### src/rtl/mat_pkg.sv
// Shared widths, FSM state and slot addressing for the 4x4 matrix datapath.
// Used by the loader, the multiplier and the result stage.
package mat_pkg;

  localparam int DATA_W = 16;
  localparam int DIM    = 4;
  localparam int MAT_W  = DIM * DIM * DATA_W;

  typedef enum logic [1:0] {
    LOAD_A,
    LOAD_B,
    HOLD
  } state_t;

  // MSB of row-major element n in a packed matrix bus
  function automatic int slot_msb(input logic [3:0] n);
    return MAT_W - 1 - DATA_W * int'(n);
  endfunction

endpackage

### src/rtl/mat_pair_loader_if.sv
// Element stream in, packed matrix pair out, for mat_pair_loader.
// Master is the producer/consumer side, slave is the loader.
interface mat_pair_loader_if;
  import mat_pkg::*;

  logic [DATA_W-1:0] elem_data;
  logic              elem_valid;
  logic              elem_ready;
  logic              elem_last;
  logic [MAT_W-1:0]  mat_a;
  logic [MAT_W-1:0]  mat_b;
  logic              mat_valid;
  logic              mat_ready;
  logic              frame_err;

  modport master (
    output elem_data, elem_valid, elem_last, mat_ready,
    input  elem_ready, mat_a, mat_b, mat_valid, frame_err
  );

  modport slave (
    input  elem_data, elem_valid, elem_last, mat_ready,
    output elem_ready, mat_a, mat_b, mat_valid, frame_err
  );

endinterface

### src/rtl/mat_pair_loader.sv
// Packs a 32-element stream into matrices A and B and holds the pair.
// MAT_FRAME_CHECK_EN enables elem_last framing check and frame_err.
module mat_pair_loader #(
  parameter int DATA_W = mat_pkg::DATA_W,
  parameter int DIM    = mat_pkg::DIM
) (
  input logic         clk,
  input logic         rst,
  mat_pair_loader_if.slave bus
);
  import mat_pkg::*;

  localparam int MAT_W = DIM * DIM * DATA_W;

  if (DIM != 4 || MAT_W != mat_pkg::MAT_W) begin : g_bad_dim
    $error("mat_pair_loader: only DIM=4, DATA_W=16 supported");
  end

  state_t           state_q, state_d;
  logic [3:0]       cnt_q, cnt_d;
  logic [MAT_W-1:0] a_q, b_q;
  logic             xfer, bad;
  logic             we_a, we_b;
  logic             err_d, err_q;

  assign xfer           = bus.elem_valid && bus.elem_ready;
  assign bus.elem_ready = (state_q != HOLD);
  assign bus.mat_valid  = (state_q == HOLD);
  assign bus.mat_a      = a_q;
  assign bus.mat_b      = b_q;
  assign bus.frame_err  = err_q;

`ifdef MAT_FRAME_CHECK_EN
  assign bad = xfer &&
    (bus.elem_last != (state_q == LOAD_B && cnt_q == 4'd15));
`else
  logic unused_last;
  assign unused_last = bus.elem_last;
  assign bad = 1'b0;
`endif

  // State, counter and error pulse register
  always_ff @(posedge clk or posedge rst) begin
    if (rst) begin
      state_q <= LOAD_A;
      cnt_q   <= 4'd0;
      err_q   <= 1'b0;
    end else begin
      state_q <= state_d;
      cnt_q   <= cnt_d;
      err_q   <= err_d;
    end
  end

  // Next state: count transfers, drop the pair on a framing error
  always_comb begin
    state_d = state_q;
    cnt_d   = cnt_q;
    we_a    = 1'b0;
    we_b    = 1'b0;
    err_d   = 1'b0;
    unique case (state_q)
      LOAD_A, LOAD_B: begin
        if (bad) begin
          err_d   = 1'b1;
          state_d = LOAD_A;
          cnt_d   = 4'd0;
        end else if (xfer) begin
          we_a  = (state_q == LOAD_A);
          we_b  = (state_q == LOAD_B);
          cnt_d = cnt_q + 4'd1;
          if (cnt_q == 4'd15)
            state_d = (state_q == LOAD_A) ? LOAD_B : HOLD;
        end
      end
      HOLD: begin
        if (bus.mat_ready) begin
          state_d = LOAD_A;
          cnt_d   = 4'd0;
        end
      end
      default: begin
        state_d = LOAD_A;
        cnt_d   = 4'd0;
      end
    endcase
  end

  // Packing registers, written one slot per accepted element
  always_ff @(posedge clk or posedge rst) begin
    if (rst) begin
      a_q <= '0;
      b_q <= '0;
    end else begin
      if (we_a) a_q[slot_msb(cnt_q) -: DATA_W] <= bus.elem_data;
      if (we_b) b_q[slot_msb(cnt_q) -: DATA_W] <= bus.elem_data;
    end
  end

endmodule

### src/flat_wrapper.sv
// flat-port wrapper written by rule: the top's interface ports become plain ports
module mat_pair_loader_flat import mat_pkg::*;
#(
  parameter int DATA_W = mat_pkg::DATA_W,
  parameter int DIM    = mat_pkg::DIM
)
  (clk, rst, bus_elem_data, bus_elem_valid, bus_elem_last, bus_mat_ready, bus_elem_ready, bus_mat_a, bus_mat_b, bus_mat_valid, bus_frame_err);
  mat_pair_loader_if bus_i ();
  input logic clk;
  input logic rst;
  input wire logic [$bits(bus_i.elem_data)-1:0] bus_elem_data;
  input wire logic [$bits(bus_i.elem_valid)-1:0] bus_elem_valid;
  input wire logic [$bits(bus_i.elem_last)-1:0] bus_elem_last;
  input wire logic [$bits(bus_i.mat_ready)-1:0] bus_mat_ready;
  output wire logic [$bits(bus_i.elem_ready)-1:0] bus_elem_ready;
  output wire logic [$bits(bus_i.mat_a)-1:0] bus_mat_a;
  output wire logic [$bits(bus_i.mat_b)-1:0] bus_mat_b;
  output wire logic [$bits(bus_i.mat_valid)-1:0] bus_mat_valid;
  output wire logic [$bits(bus_i.frame_err)-1:0] bus_frame_err;
  assign bus_i.elem_data = bus_elem_data;
  assign bus_i.elem_valid = bus_elem_valid;
  assign bus_i.elem_last = bus_elem_last;
  assign bus_i.mat_ready = bus_mat_ready;
  assign bus_elem_ready = bus_i.elem_ready;
  assign bus_mat_a = bus_i.mat_a;
  assign bus_mat_b = bus_i.mat_b;
  assign bus_mat_valid = bus_i.mat_valid;
  assign bus_frame_err = bus_i.frame_err;
  mat_pair_loader #(.DATA_W(DATA_W), .DIM(DIM)) u_core (.clk(clk), .rst(rst), .bus(bus_i));
endmodule
### config.mk
export PLATFORM = ihp-sg13g2
export DESIGN_NAME = mat_pair_loader_flat
export DESIGN_NICKNAME = d
export VERILOG_FILES = /design/src/rtl/mat_pkg.sv /design/src/rtl/mat_pair_loader_if.sv /design/src/rtl/mat_pair_loader.sv /design/src/flat_wrapper.sv
export SDC_FILE = /design/constraint.sdc
export NUM_CORES = 1
export LEC_CHECK = 0
export CAP_MARGIN = 20
export CORE_MARGIN = 24
export CORE_UTILIZATION = 28
export CTS_CLUSTER_SIZE = 6
export DETAILED_ROUTE_END_ITERATION = 16
export DONT_BUFFER_PORTS = 1
export PLACE_DENSITY = 0.48
export SETUP_SLACK_MARGIN = 0.02
export SLEW_MARGIN = 30
export SYNTH_ARGS = -nofsm -noshare
export SYNTH_HDL_FRONTEND = slang
export SYNTH_SLANG_ARGS = --single-unit
### constraint.sdc
create_clock -name clk -period 9.23 [get_ports clk]
set_clock_uncertainty 0.15 [all_clocks]
set_input_delay 0.923 -clock clk [delete_from_list [all_inputs] [get_ports clk]]
set_output_delay 0.923 -clock clk [all_outputs]
set_load 0.005 [all_outputs]
==> results.md, run 1 <==
* Final GP Congestion at 0.585
* Commonest non-fill, non-tap cell in the layout: dfrbpq_1
* Setup-failing EPs final at 0
* Synth cell types at 26
* First-pass GRT wire length at 128000 µm
* TNS Setup at 0 ps
* Tap Cells at 0
* Die height at 416 µm
* Xor and xnor area share after synthesis at 0%
* CTS max path bufs at 3
* Overflow after GRT at 0
* GRT Resource Usage Total at 7.16%
* Yosys warning count at 1
* Largest net degree at the start of global routing at 33
* Status: finished, violations left
* Tmin final at 2550 ps
* Post-layout utilization of the core at 31.4%
* Top cells by area, synth: dfrbpq_1 (67%), mux2_1 (25%), buf_8 (3.3%), buf_1 (1.2%), buf_16 (0.84%)
* Worst IR Drop VDD at 0.00245 V
* DR vias at 10400
* Die W at 416 µm
* Final hold vios at 0
* Reg area at 0.0254 mm²
* Post-CTS Resized at 0
* Share of the synthesized area in the top cell type at 66.9%
* Register area share after synthesis at 66.9%
* CP Launch Type: input pin
* Routed len/inst at 71.1 µm
* Routed Antenna Nets at 0
* # rows at 96
* Multi-input gate area at 0.0102 mm²
* Initial antenna violation count at 0
* P_leak at 6.08 µW
* Fmax at 0.393 GHz
* # clock sinks at 518
* CTS Hold Bufs at 0
* Average vias per placed instance at 7.57
* Share of cells above drive strength 1 at 10.4%
* Critical Path RT at 9240 ps
* Setup Buffers After CTS at 0
* RSZ-0062 raised after global routing: no
* WP data arrival at 2560 ps
* Syn avg cell area at 30.4 µm²
* HP Class: reg -> reg
* Core area at 0.133 mm²
* Largest family of logic cells by synthesized area: multiplexers
* Vias in the first global route at 11300
* Syn Nets at 1267
* Seq cells post-synth at 518
* DRC Markers at 0
* H-tree depth at 4
* Comb pwr share at 8.6%
* Port-buffer cells at 0
* Post-synthesis compound-gate area fraction at 0.239%
* Clock network power share at 30.8%
* Mux share of post-synthesis cell area at 24.6%
* Most frequent cells in the layout: dfrbpq_1 (518), mux2_1 (514), buf_1 (158), buf_16 (113), nor4_2 (14)
* Fill cell count at 8072
* I/O pins at 536
* Area Growth Syn to Fin at 10.4%
* Placed Cells at 1257
* TritonCTS Buffers at 104
* P_sw at 1660 µW
* 1st-pass router iterations at 4
* Fin. max-slew vios at 0
* Fin nets at 1384
* Seq pwr share at 60.6%
* Critical path class: in -> async
* Synth Instances at 1246
* Non-Filler Instances at 1371
* Power Internal at 6610 µW
* CTS tree: done
* Switching Share at 20.0%
* Starting DRC count in detailed routing at 457
* Cell taking the most area after synthesis: dfrbpq_1
* Worst-Margin Slew at 735 ps
* Clock Latency Late Sink at 360 ps
* Final Cycle Share at 27.6%
* Post-synthesis simple-gate area fraction at 2.05%
* Detailed Route WL at 97400 µm
* Starting density of the core at 28.4%
* Largest fanout on the critical path at 8
* Die area at 0.173 mm²
* Clock transition at path regs at 20 ps
* Slew HR at 70.7%
* CP endpoint kind: asynchronous set/reset pin
* Failing checks: max-fanout violations
* Synthesized cell area at 0.0379 mm²
* Antenna Cells at 0
* Dpl hpwl at 73000 µm
* Cell Pwr Density at 198 mW/mm²
* MaxCap Viol Count at 0
* Max-fanout violation count at 1
* Clock Tree Root: buf_16
-- through the flow --
step	power [µW]	hold WS, ps	area, µm²	setup slack (ps)
finish	8270	180	41900	6680
global route	8560	196	41900	6560
CTS	8330	189	41900	6620
detailed placement	5790	183	36700	6200
global placement	5770	182	36700	6250
floorplan	5390	157	37900	3570
-- registers in the layout, indices dropped and copies added, names as in the netlist --
register and flops:
u_core.bus.mat_b 256, u_core.cnt_q 4, u_core.bus.mat_a 256, u_core.state_q 2
-- worst max-delay path: stages --
cell and delay (ps):
inv_2 60, buf_1 180, buf_1 230, buf_1 220
buf_1 210, buf_1 220, buf_1 240, buf_1 260
-- cells by family (layout without fill, tap and decap cells) --
group	Yosys count	after routing
buffers and inverters	149	274
other	1	1
muxes	514	514
AOI/OAI and AO/OA	8	8
and+or+nand+nor	56	56
DFF	518	518
-- synth_stat cells --
master / count
buf_4: 20
a21o_1: 5
nor2b_1: 3
buf_1: 65
or4_1: 1
inv_1: 2
nor2_1: 5
nor3_2: 11
nand2b_2: 1
o21ai_1: 3
mux2_1: 514
nand3b_1: 1
buf_8: 53
nand2b_1: 5
nand3_1: 1
nand2_2: 2
tielo: 1
buf_16: 7
nand2_1: 1
buf_2: 2
nand4_1: 1
nor3_1: 5
dfrbpq_1: 518
or2_1: 4
nor4_1: 1
nor4_2: 14
-- per-layer routing --
layer | routed length [µm] | GRT usage [%] | up-vias
Metal1 | - | - | 5007
Metal2 | 47600 | 15.7 | 5296
Metal5 | 131 | 0.0491 | -
Metal3 | 49100 | 13.0 | 75
Metal4 | 649 | 0.0726 | 4
-- layout make-up --
cell class                 count  share of cell area, %
clock buffer                 113                   12.2
clock inverter                 1                 0.0260
inverter                       2                 0.0303
multi-input combinational    578                   24.3
sequential                   518                   60.6
tie                            1                 0.0173
timing repair buffer         158                   2.74
-- power by group through the flow --
stage	registers [µW]	logic [µW]	clock network (µW)
after floorplan	4670	719	0
after global placement	5070	705	0
after detailed placement	5060	725	0
after CTS	5050	718	2560
after global routing	5120	781	2660
final	5010	713	2550
-- path summary, 6_finish.rpt --
path	cells after the start	end	slack, ps	start
min in group asynchronous	1	u_core.bus.mat_a[188]	590	rst
setup / recovery	8	u_core.bus.mat_b[183]	6680	rst
max in group clk	6	u_core.bus.mat_b[118]	6730	bus_elem_valid
hold / removal	1	u_core.bus.mat_b[150]	180	u_core.bus.mat_b[150]
hold reg to reg	1	u_core.bus.mat_b[150]	180	u_core.bus.mat_b[150]
setup reg to reg	5	u_core.bus.mat_b[118]	6890	u_core.cnt_q[2]
Note: power is estimated with default switching activity, not from simulation.
==> run 2, diff against run 1 <==
Clock period 9.23 ns to 2.2 ns, I/O delays scaled along.
==> results.md, run 2 (synthesis results as in run 1) <==
* Depth of the worst register-to-register path at 4 (-1)
* Placed Cells at 1289 (+2.5%)
* Worst IR Drop VDD at 0.00978 V (+300%)
* P_leak at 6.00 µW (-1.3%)
* Final hold vios at 0 (unchanged)
* # rows at 96 (unchanged)
* Die area at 0.173 mm² (unchanged)
* Max-fanout violation count at 1 (unchanged)
* HP Class: in -> reg
* DRC Markers at 0 (unchanged)
* Initial antenna violation count at 6 (+6)
* Hold path start: bus_elem_valid
* Routed Antenna Nets at 0 (unchanged)
* Tmin final at 1960 ps
* Status: finished, violations left
* CP max stage cell: dlygate4sd3_1
* R2r startpoint: u_core.cnt_q[1]
* Largest net degree at the start of global routing at 33 (unchanged)
* CTS max path bufs at 3 (unchanged)
* Antenna Cells at 0 (unchanged)
* Clock Tree Root: buf_16
* Non-Filler Instances at 1507 (+9.9%)
* Die height at 416 µm (unchanged)
* Share of cells above drive strength 1 at 12.1% (+1.6 points)
* WP data arrival at 2030 ps (-530 ps)
* Crit-path max cell delay at 360 ps (+100 ps)
* TritonCTS Buffers at 104 (unchanged)
* Commonest non-fill, non-tap cell in the layout: dfrbpq_1
* TNS Setup at 0 ps (unchanged)
* H-tree depth at 4 (unchanged)
* WP buf/inv at 6 (-2)
* Port-buffer cells at 0 (unchanged)
* Setup-failing EPs final at 0 (unchanged)
* Cell mode on critical path: buf_1
* Delay-heaviest family, CP: buffers and inverters
* I/O pins at 536 (unchanged)
* Total chip power at 35000 µW (+320%)
* CP endpoint kind: register
* Overflow after GRT at 0 (unchanged)
* Failing checks: max-fanout violations
* First-pass GRT wire length at 130000 µm (+1.1%)
* Routed len/inst at 71.3 µm (+0.39%)
* GRT Resource Usage Total at 7.24% (+0.075 points)
* Fin. max-slew vios at 0 (unchanged)
* Multi-input gate area at 0.0102 mm² (unchanged)
* Detailed Route WL at 108000 µm (+10%)
* FF-to-FF setup slack at 250 ps (-6640 ps)
* Reg area at 0.0254 mm² (unchanged)
* Core area at 0.133 mm² (unchanged)
* # clock sinks at 518 (unchanged)
* MaxCap Viol Count at 0 (unchanged)
* Most frequent cells in the layout: dfrbpq_1 (518), mux2_1 (514), buf_1 (236), buf_16 (113), buf_2 (25)
* Clock transition at path regs at 20 ps (about the same)
* 1st-pass router iterations at 4 (unchanged)
* Dpl hpwl at 73600 µm (+0.86%)
* Setup Buffers After CTS at 0 (unchanged)
* Starting DRC count in detailed routing at 565 (+24%)
* Final GP Congestion at 0.558 (-4.6%)
* Critical path class: in -> reg
* Slew HR at 78.4% (+7.7 points)
* Worst Hold Depth at 3 (+2)
* Fill cell count at 8067 (-0.062%)
* Area Growth Syn to Fin at 14.1%
* RSZ-0062 raised after global routing: no
* CP Launch Type: input pin
* Average vias per placed instance at 7.16 (-5.4%)
* Fmax at 0.509 GHz
* Starting density of the core at 28.4% (unchanged)
* Final Cell Area at 0.0433 mm² (+3.4%)
* Die W at 416 µm (unchanged)
* Hold endpoint: u_core.bus.mat_b[57]
* Worst path depth at 7 (-1)
* CP Cell Sequence: dlygate4sd3_1 > buf_1 > buf_2 > buf_2 > buf_1 > buf_1 > mux2_1
* Fin nets at 1520 (+9.8%)
* Cell Pwr Density at 808 mW/mm² (+310%)
* Critical Path RT at 2270 ps (-6970 ps)
* Final Cycle Share at 89.3%
* Area after DPL at 0.0372 mm² (+1.3%)
* CTS tree: done
* Largest fanout on the critical path at 8 (unchanged)
* R2r endpoint: u_core.bus.mat_a[16]
* Tap Cells at 0 (unchanged)
* Clock Latency Late Sink at 340 ps (-20 ps)
* DR vias at 10800 (+4.0%)
* Vias in the first global route at 11400 (+0.58%)
* Worst-Margin Slew at 543 ps (-193 ps)
==> run 2: metal layers <==
layer / vias up / track usage [%] / wire length (µm)
Metal4: 4 / 0 / 938
Metal5: - / 0 / 226
Metal1: 5312 / - / -
Metal2: 5387 / 16.6 / 53900
Metal3: 92 / 12.7 / 52500
==> run 2: worst max path at each step <==
stage | start | end
5_1_grt | u_core.cnt_q[1] | u_core.bus.mat_a[16]
6_report | bus_elem_data[11] | u_core.bus.mat_b[11]
3_3_place_gp | u_core.cnt_q[1] | u_core.bus.mat_a[21]
4_1_cts | u_core.cnt_q[1] | u_core.bus.mat_a[16]
3_5_place_dp | u_core.cnt_q[1] | u_core.bus.mat_a[16]
2_1_floorplan | rst | u_core.bus.mat_a[0]
==> run 2: worst register-to-register path: stages (launching register included) <==
cell,delay (ps)
dfrbpq_1,250
nand2b_1,430
nor4_2,520
buf_1,280
mux2_1,200
==> run 2: final cells by class <==
class,instances,share of cell area [%]
multi-input cells,578,23.5
clock inverters,1,0.0251
inverters,2,0.0545
repair buffers,294,5.90
clock buffers,113,11.8
flip-flops and latches,518,58.6
tie cells,1,0.0168
==> run 2: stage by stage <==
| stage | util (%) | hold slack, ps | setup slack (ps) |
|---|---|---|---|
| 2_1_floorplan | - | 157 | 484 |
| 3_3_place_gp | 27.9 | 183 | 206 |
| 3_5_place_dp | 27.9 | 184 | 167 |
| 4_1_cts | 32.0 | 54.9 | 122 |
| 5_1_grt | 32.4 | 68.9 | 24.7 |
| 6_report | 32.4 | 133 | 236 |
==> run 2: timing repair <==
action	CTS	global route
setup endpoints to repair	0	8
hold buffers	19	0
endpoints found under the hold margin	528	0
resized for setup	0	2
==> run 2: where the power goes <==
part / switching (µW) / internal, µW
combinational: 1140 / 2160
clock: 3260 / 7440
sequential: 2770 / 18200
total: 7160 / 27800
==> run 3, diff against run 2 <==
Settings changed: CORE_UTILIZATION 28 to 55, PLACE_DENSITY 0.48 to 0.82.
==> results.md, run 3 (synthesis results as in run 1) <==
* Status: finished, violations left
* Failing checks: max-fanout violations
* Tmin final at 1820 ps (-140 ps)
* Crit-path max cell delay at 520 ps (+160 ps)
* CTS tree: done
* Average vias per placed instance at 7.56 (+5.6%)
* WP data arrival at 1960 ps (-70 ps)
* CTS max path bufs at 3 (unchanged)
* Worst IR Drop VDD at 0.0102 V (+4.4%)
* Starting density of the core at 56.2% (+28 points)
* Initial antenna violation count at 0 (-6)
* DR vias at 11400 (+5.5%)
* HP Class: in -> reg
* Starting DRC count in detailed routing at 739 (+31%)
* # rows at 68 (-29%)
* Clock Tree Root: buf_8
* Die area at 0.0965 mm² (-44%)
* Placed Cells at 1285 (-0.31%)
* Cell Pwr Density at 810 mW/mm² (+0.19%)
* MaxCap Viol Count at 0 (unchanged)
* WL Metal2 at 45600 µm (-15%)
* Final hold vios at 0 (unchanged)
* TritonCTS Buffers at 104 (unchanged)
* Die W at 311 µm (-25%)
* Dpl hpwl at 64300 µm (-13%)
* Overflow after GRT at 0 (unchanged)
* Post-CTS Resized at 0 (unchanged)
* Critical path class: reg -> reg
* CP max stage cell: nor4_2
* Routed Antenna Nets at 0 (unchanged)
* Slew HR at 78.4% (about the same)
* Clock Latency Late Sink at 410 ps (+70 ps)
* Fmax at 0.548 GHz (+7.7%)
* I/O pins at 536 (unchanged)
* Fin nets at 1515 (-0.33%)
* Post-layout utilization of the core at 64.0% (+32 points)
* DR WL Metal3 at 46600 µm (-11%)
* H-tree depth at 4 (unchanged)
* Setup-failing EPs final at 0 (unchanged)
* CP Launch Type: register
* RSZ-0062 raised after global routing: no
* Core area at 0.0675 mm² (-49%)
* Area Growth Syn to Fin at 13.9%
* Non-Filler Instances at 1506 (-0.066%)
* Top Layer Used: Metal5
* Tap Cells at 0 (unchanged)
* Final Cell Area at 0.0432 mm² (-0.22%)
* Vias in the first global route at 11700 (+2.6%)
* Total chip power at 35000 µW (about the same)
* Most frequent cells in the layout: dfrbpq_1 (518), mux2_1 (514), buf_1 (236), buf_16 (112), buf_2 (21)
* Port-buffer cells at 0 (unchanged)
* Largest fanout on the critical path at 8 (unchanged)
* Critical Path RT at 2340 ps (+70 ps)
* Final Cycle Share at 82.9% (-6.3 points)
* DRC Markers at 0 (unchanged)
* Commonest non-fill, non-tap cell in the layout: dfrbpq_1
* Die height at 311 µm (-25%)
* Max-fanout violation count at 1 (unchanged)
* Fin. max-slew vios at 0 (unchanged)
* Area after DPL at 0.0371 mm² (-0.23%)
* First-pass GRT wire length at 122000 µm (-6.3%)
* Share of cells above drive strength 1 at 11.8% (-0.29 points)
* Routed wl Metal4 at 1520 µm (+62%)
* Final GP Congestion at 0.615 (+10%)
* Worst-Margin Slew at 541 ps (-1.45 ps)
* TNS Setup at 0 ps (unchanged)
* Detailed Route WL at 94000 µm (-13%)
* Routed len/inst at 62.4 µm (-13%)
* # clock sinks at 518 (unchanged)
* Clock transition at path regs at 20 ps (about the same)
* CP Cell Sequence: nand2b_1 > nor4_2 > buf_4 > mux2_1
* P_leak at 1.95 µW (-68%)
* CP endpoint kind: register
* GRT Resource Usage Total at 11.6% (+4.3 points)
* Largest net degree at the start of global routing at 33 (unchanged)
* 1st-pass router iterations at 4 (unchanged)
## run 3: changes by cell type in the layout (fill, tap and decap cells not counted)
cell	delta
antennanp	+4
buf_16	-1
buf_2	-4
buf_4	+4
buf_8	-4
## run 3: layout make-up
class | count | area [µm²]
fill | 2649 | 24300
clock buffer | 113 | 5100
timing repair buffer | 289 | 2460
inverter | 2 | 23.6
tie | 1 | 7.26
clock inverter | 1 | 10.9
sequential | 518 | 25400
antenna | 4 | 21.8
multi-input combinational | 578 | 10200
## run 3: worst paths after layout
check                      cells after the start  slack [ps]                  start                    end
setup / recovery                               4         380        u_core.cnt_q[2]   u_core.bus.mat_a[65]
hold / removal                                 3          60         bus_elem_valid  u_core.bus.mat_b[238]
setup reg to reg                               4         380        u_core.cnt_q[2]   u_core.bus.mat_a[65]
hold reg to reg                                1         180  u_core.bus.mat_a[160]  u_core.bus.mat_a[160]
max in group asynchronous                      6         800                    rst  u_core.bus.mat_a[151]
min in group asynchronous                      3         370                    rst  u_core.bus.mat_a[123]
## run 3: worst max-delay path: cells and delay by family, from the launching register on
family | cells | cell delay (ps)
flops | 1 | 230
mux | 1 | 180
simple gates | 2 | 860
buf+inv | 1 | 280
## run 3: through the flow
stage                     hold WS (ps)  setup slack, ps
after global placement             181              410
after global routing              69.1              249
after floorplan                    157              484
final                             63.2              376
after CTS                         41.6              357
after detailed placement           182              402
## run 3: metal layers
| layer | up-vias | global-route usage, % |
|---|---|---|
| Metal3 | 275 | 20.4 |
| Metal5 | - | 0.0843 |
| Metal1 | 5292 | - |
| Metal4 | 9 | 0.0306 |
| Metal2 | 5815 | 26.4 |
## run 3: where the power goes
part	internal, µW	total (µW)	switching [µW]
registers	18200	21000	2810
clock network	7400	10600	3170
logic	2150	3370	1220
## run 3: timing repair
action / in CTS / in global routing
endpoints found under the hold margin: 537 / 0
endpoints found under the setup margin: 0 / 0
hold buffers: 19 / 0
setup buffers: 0 / 0
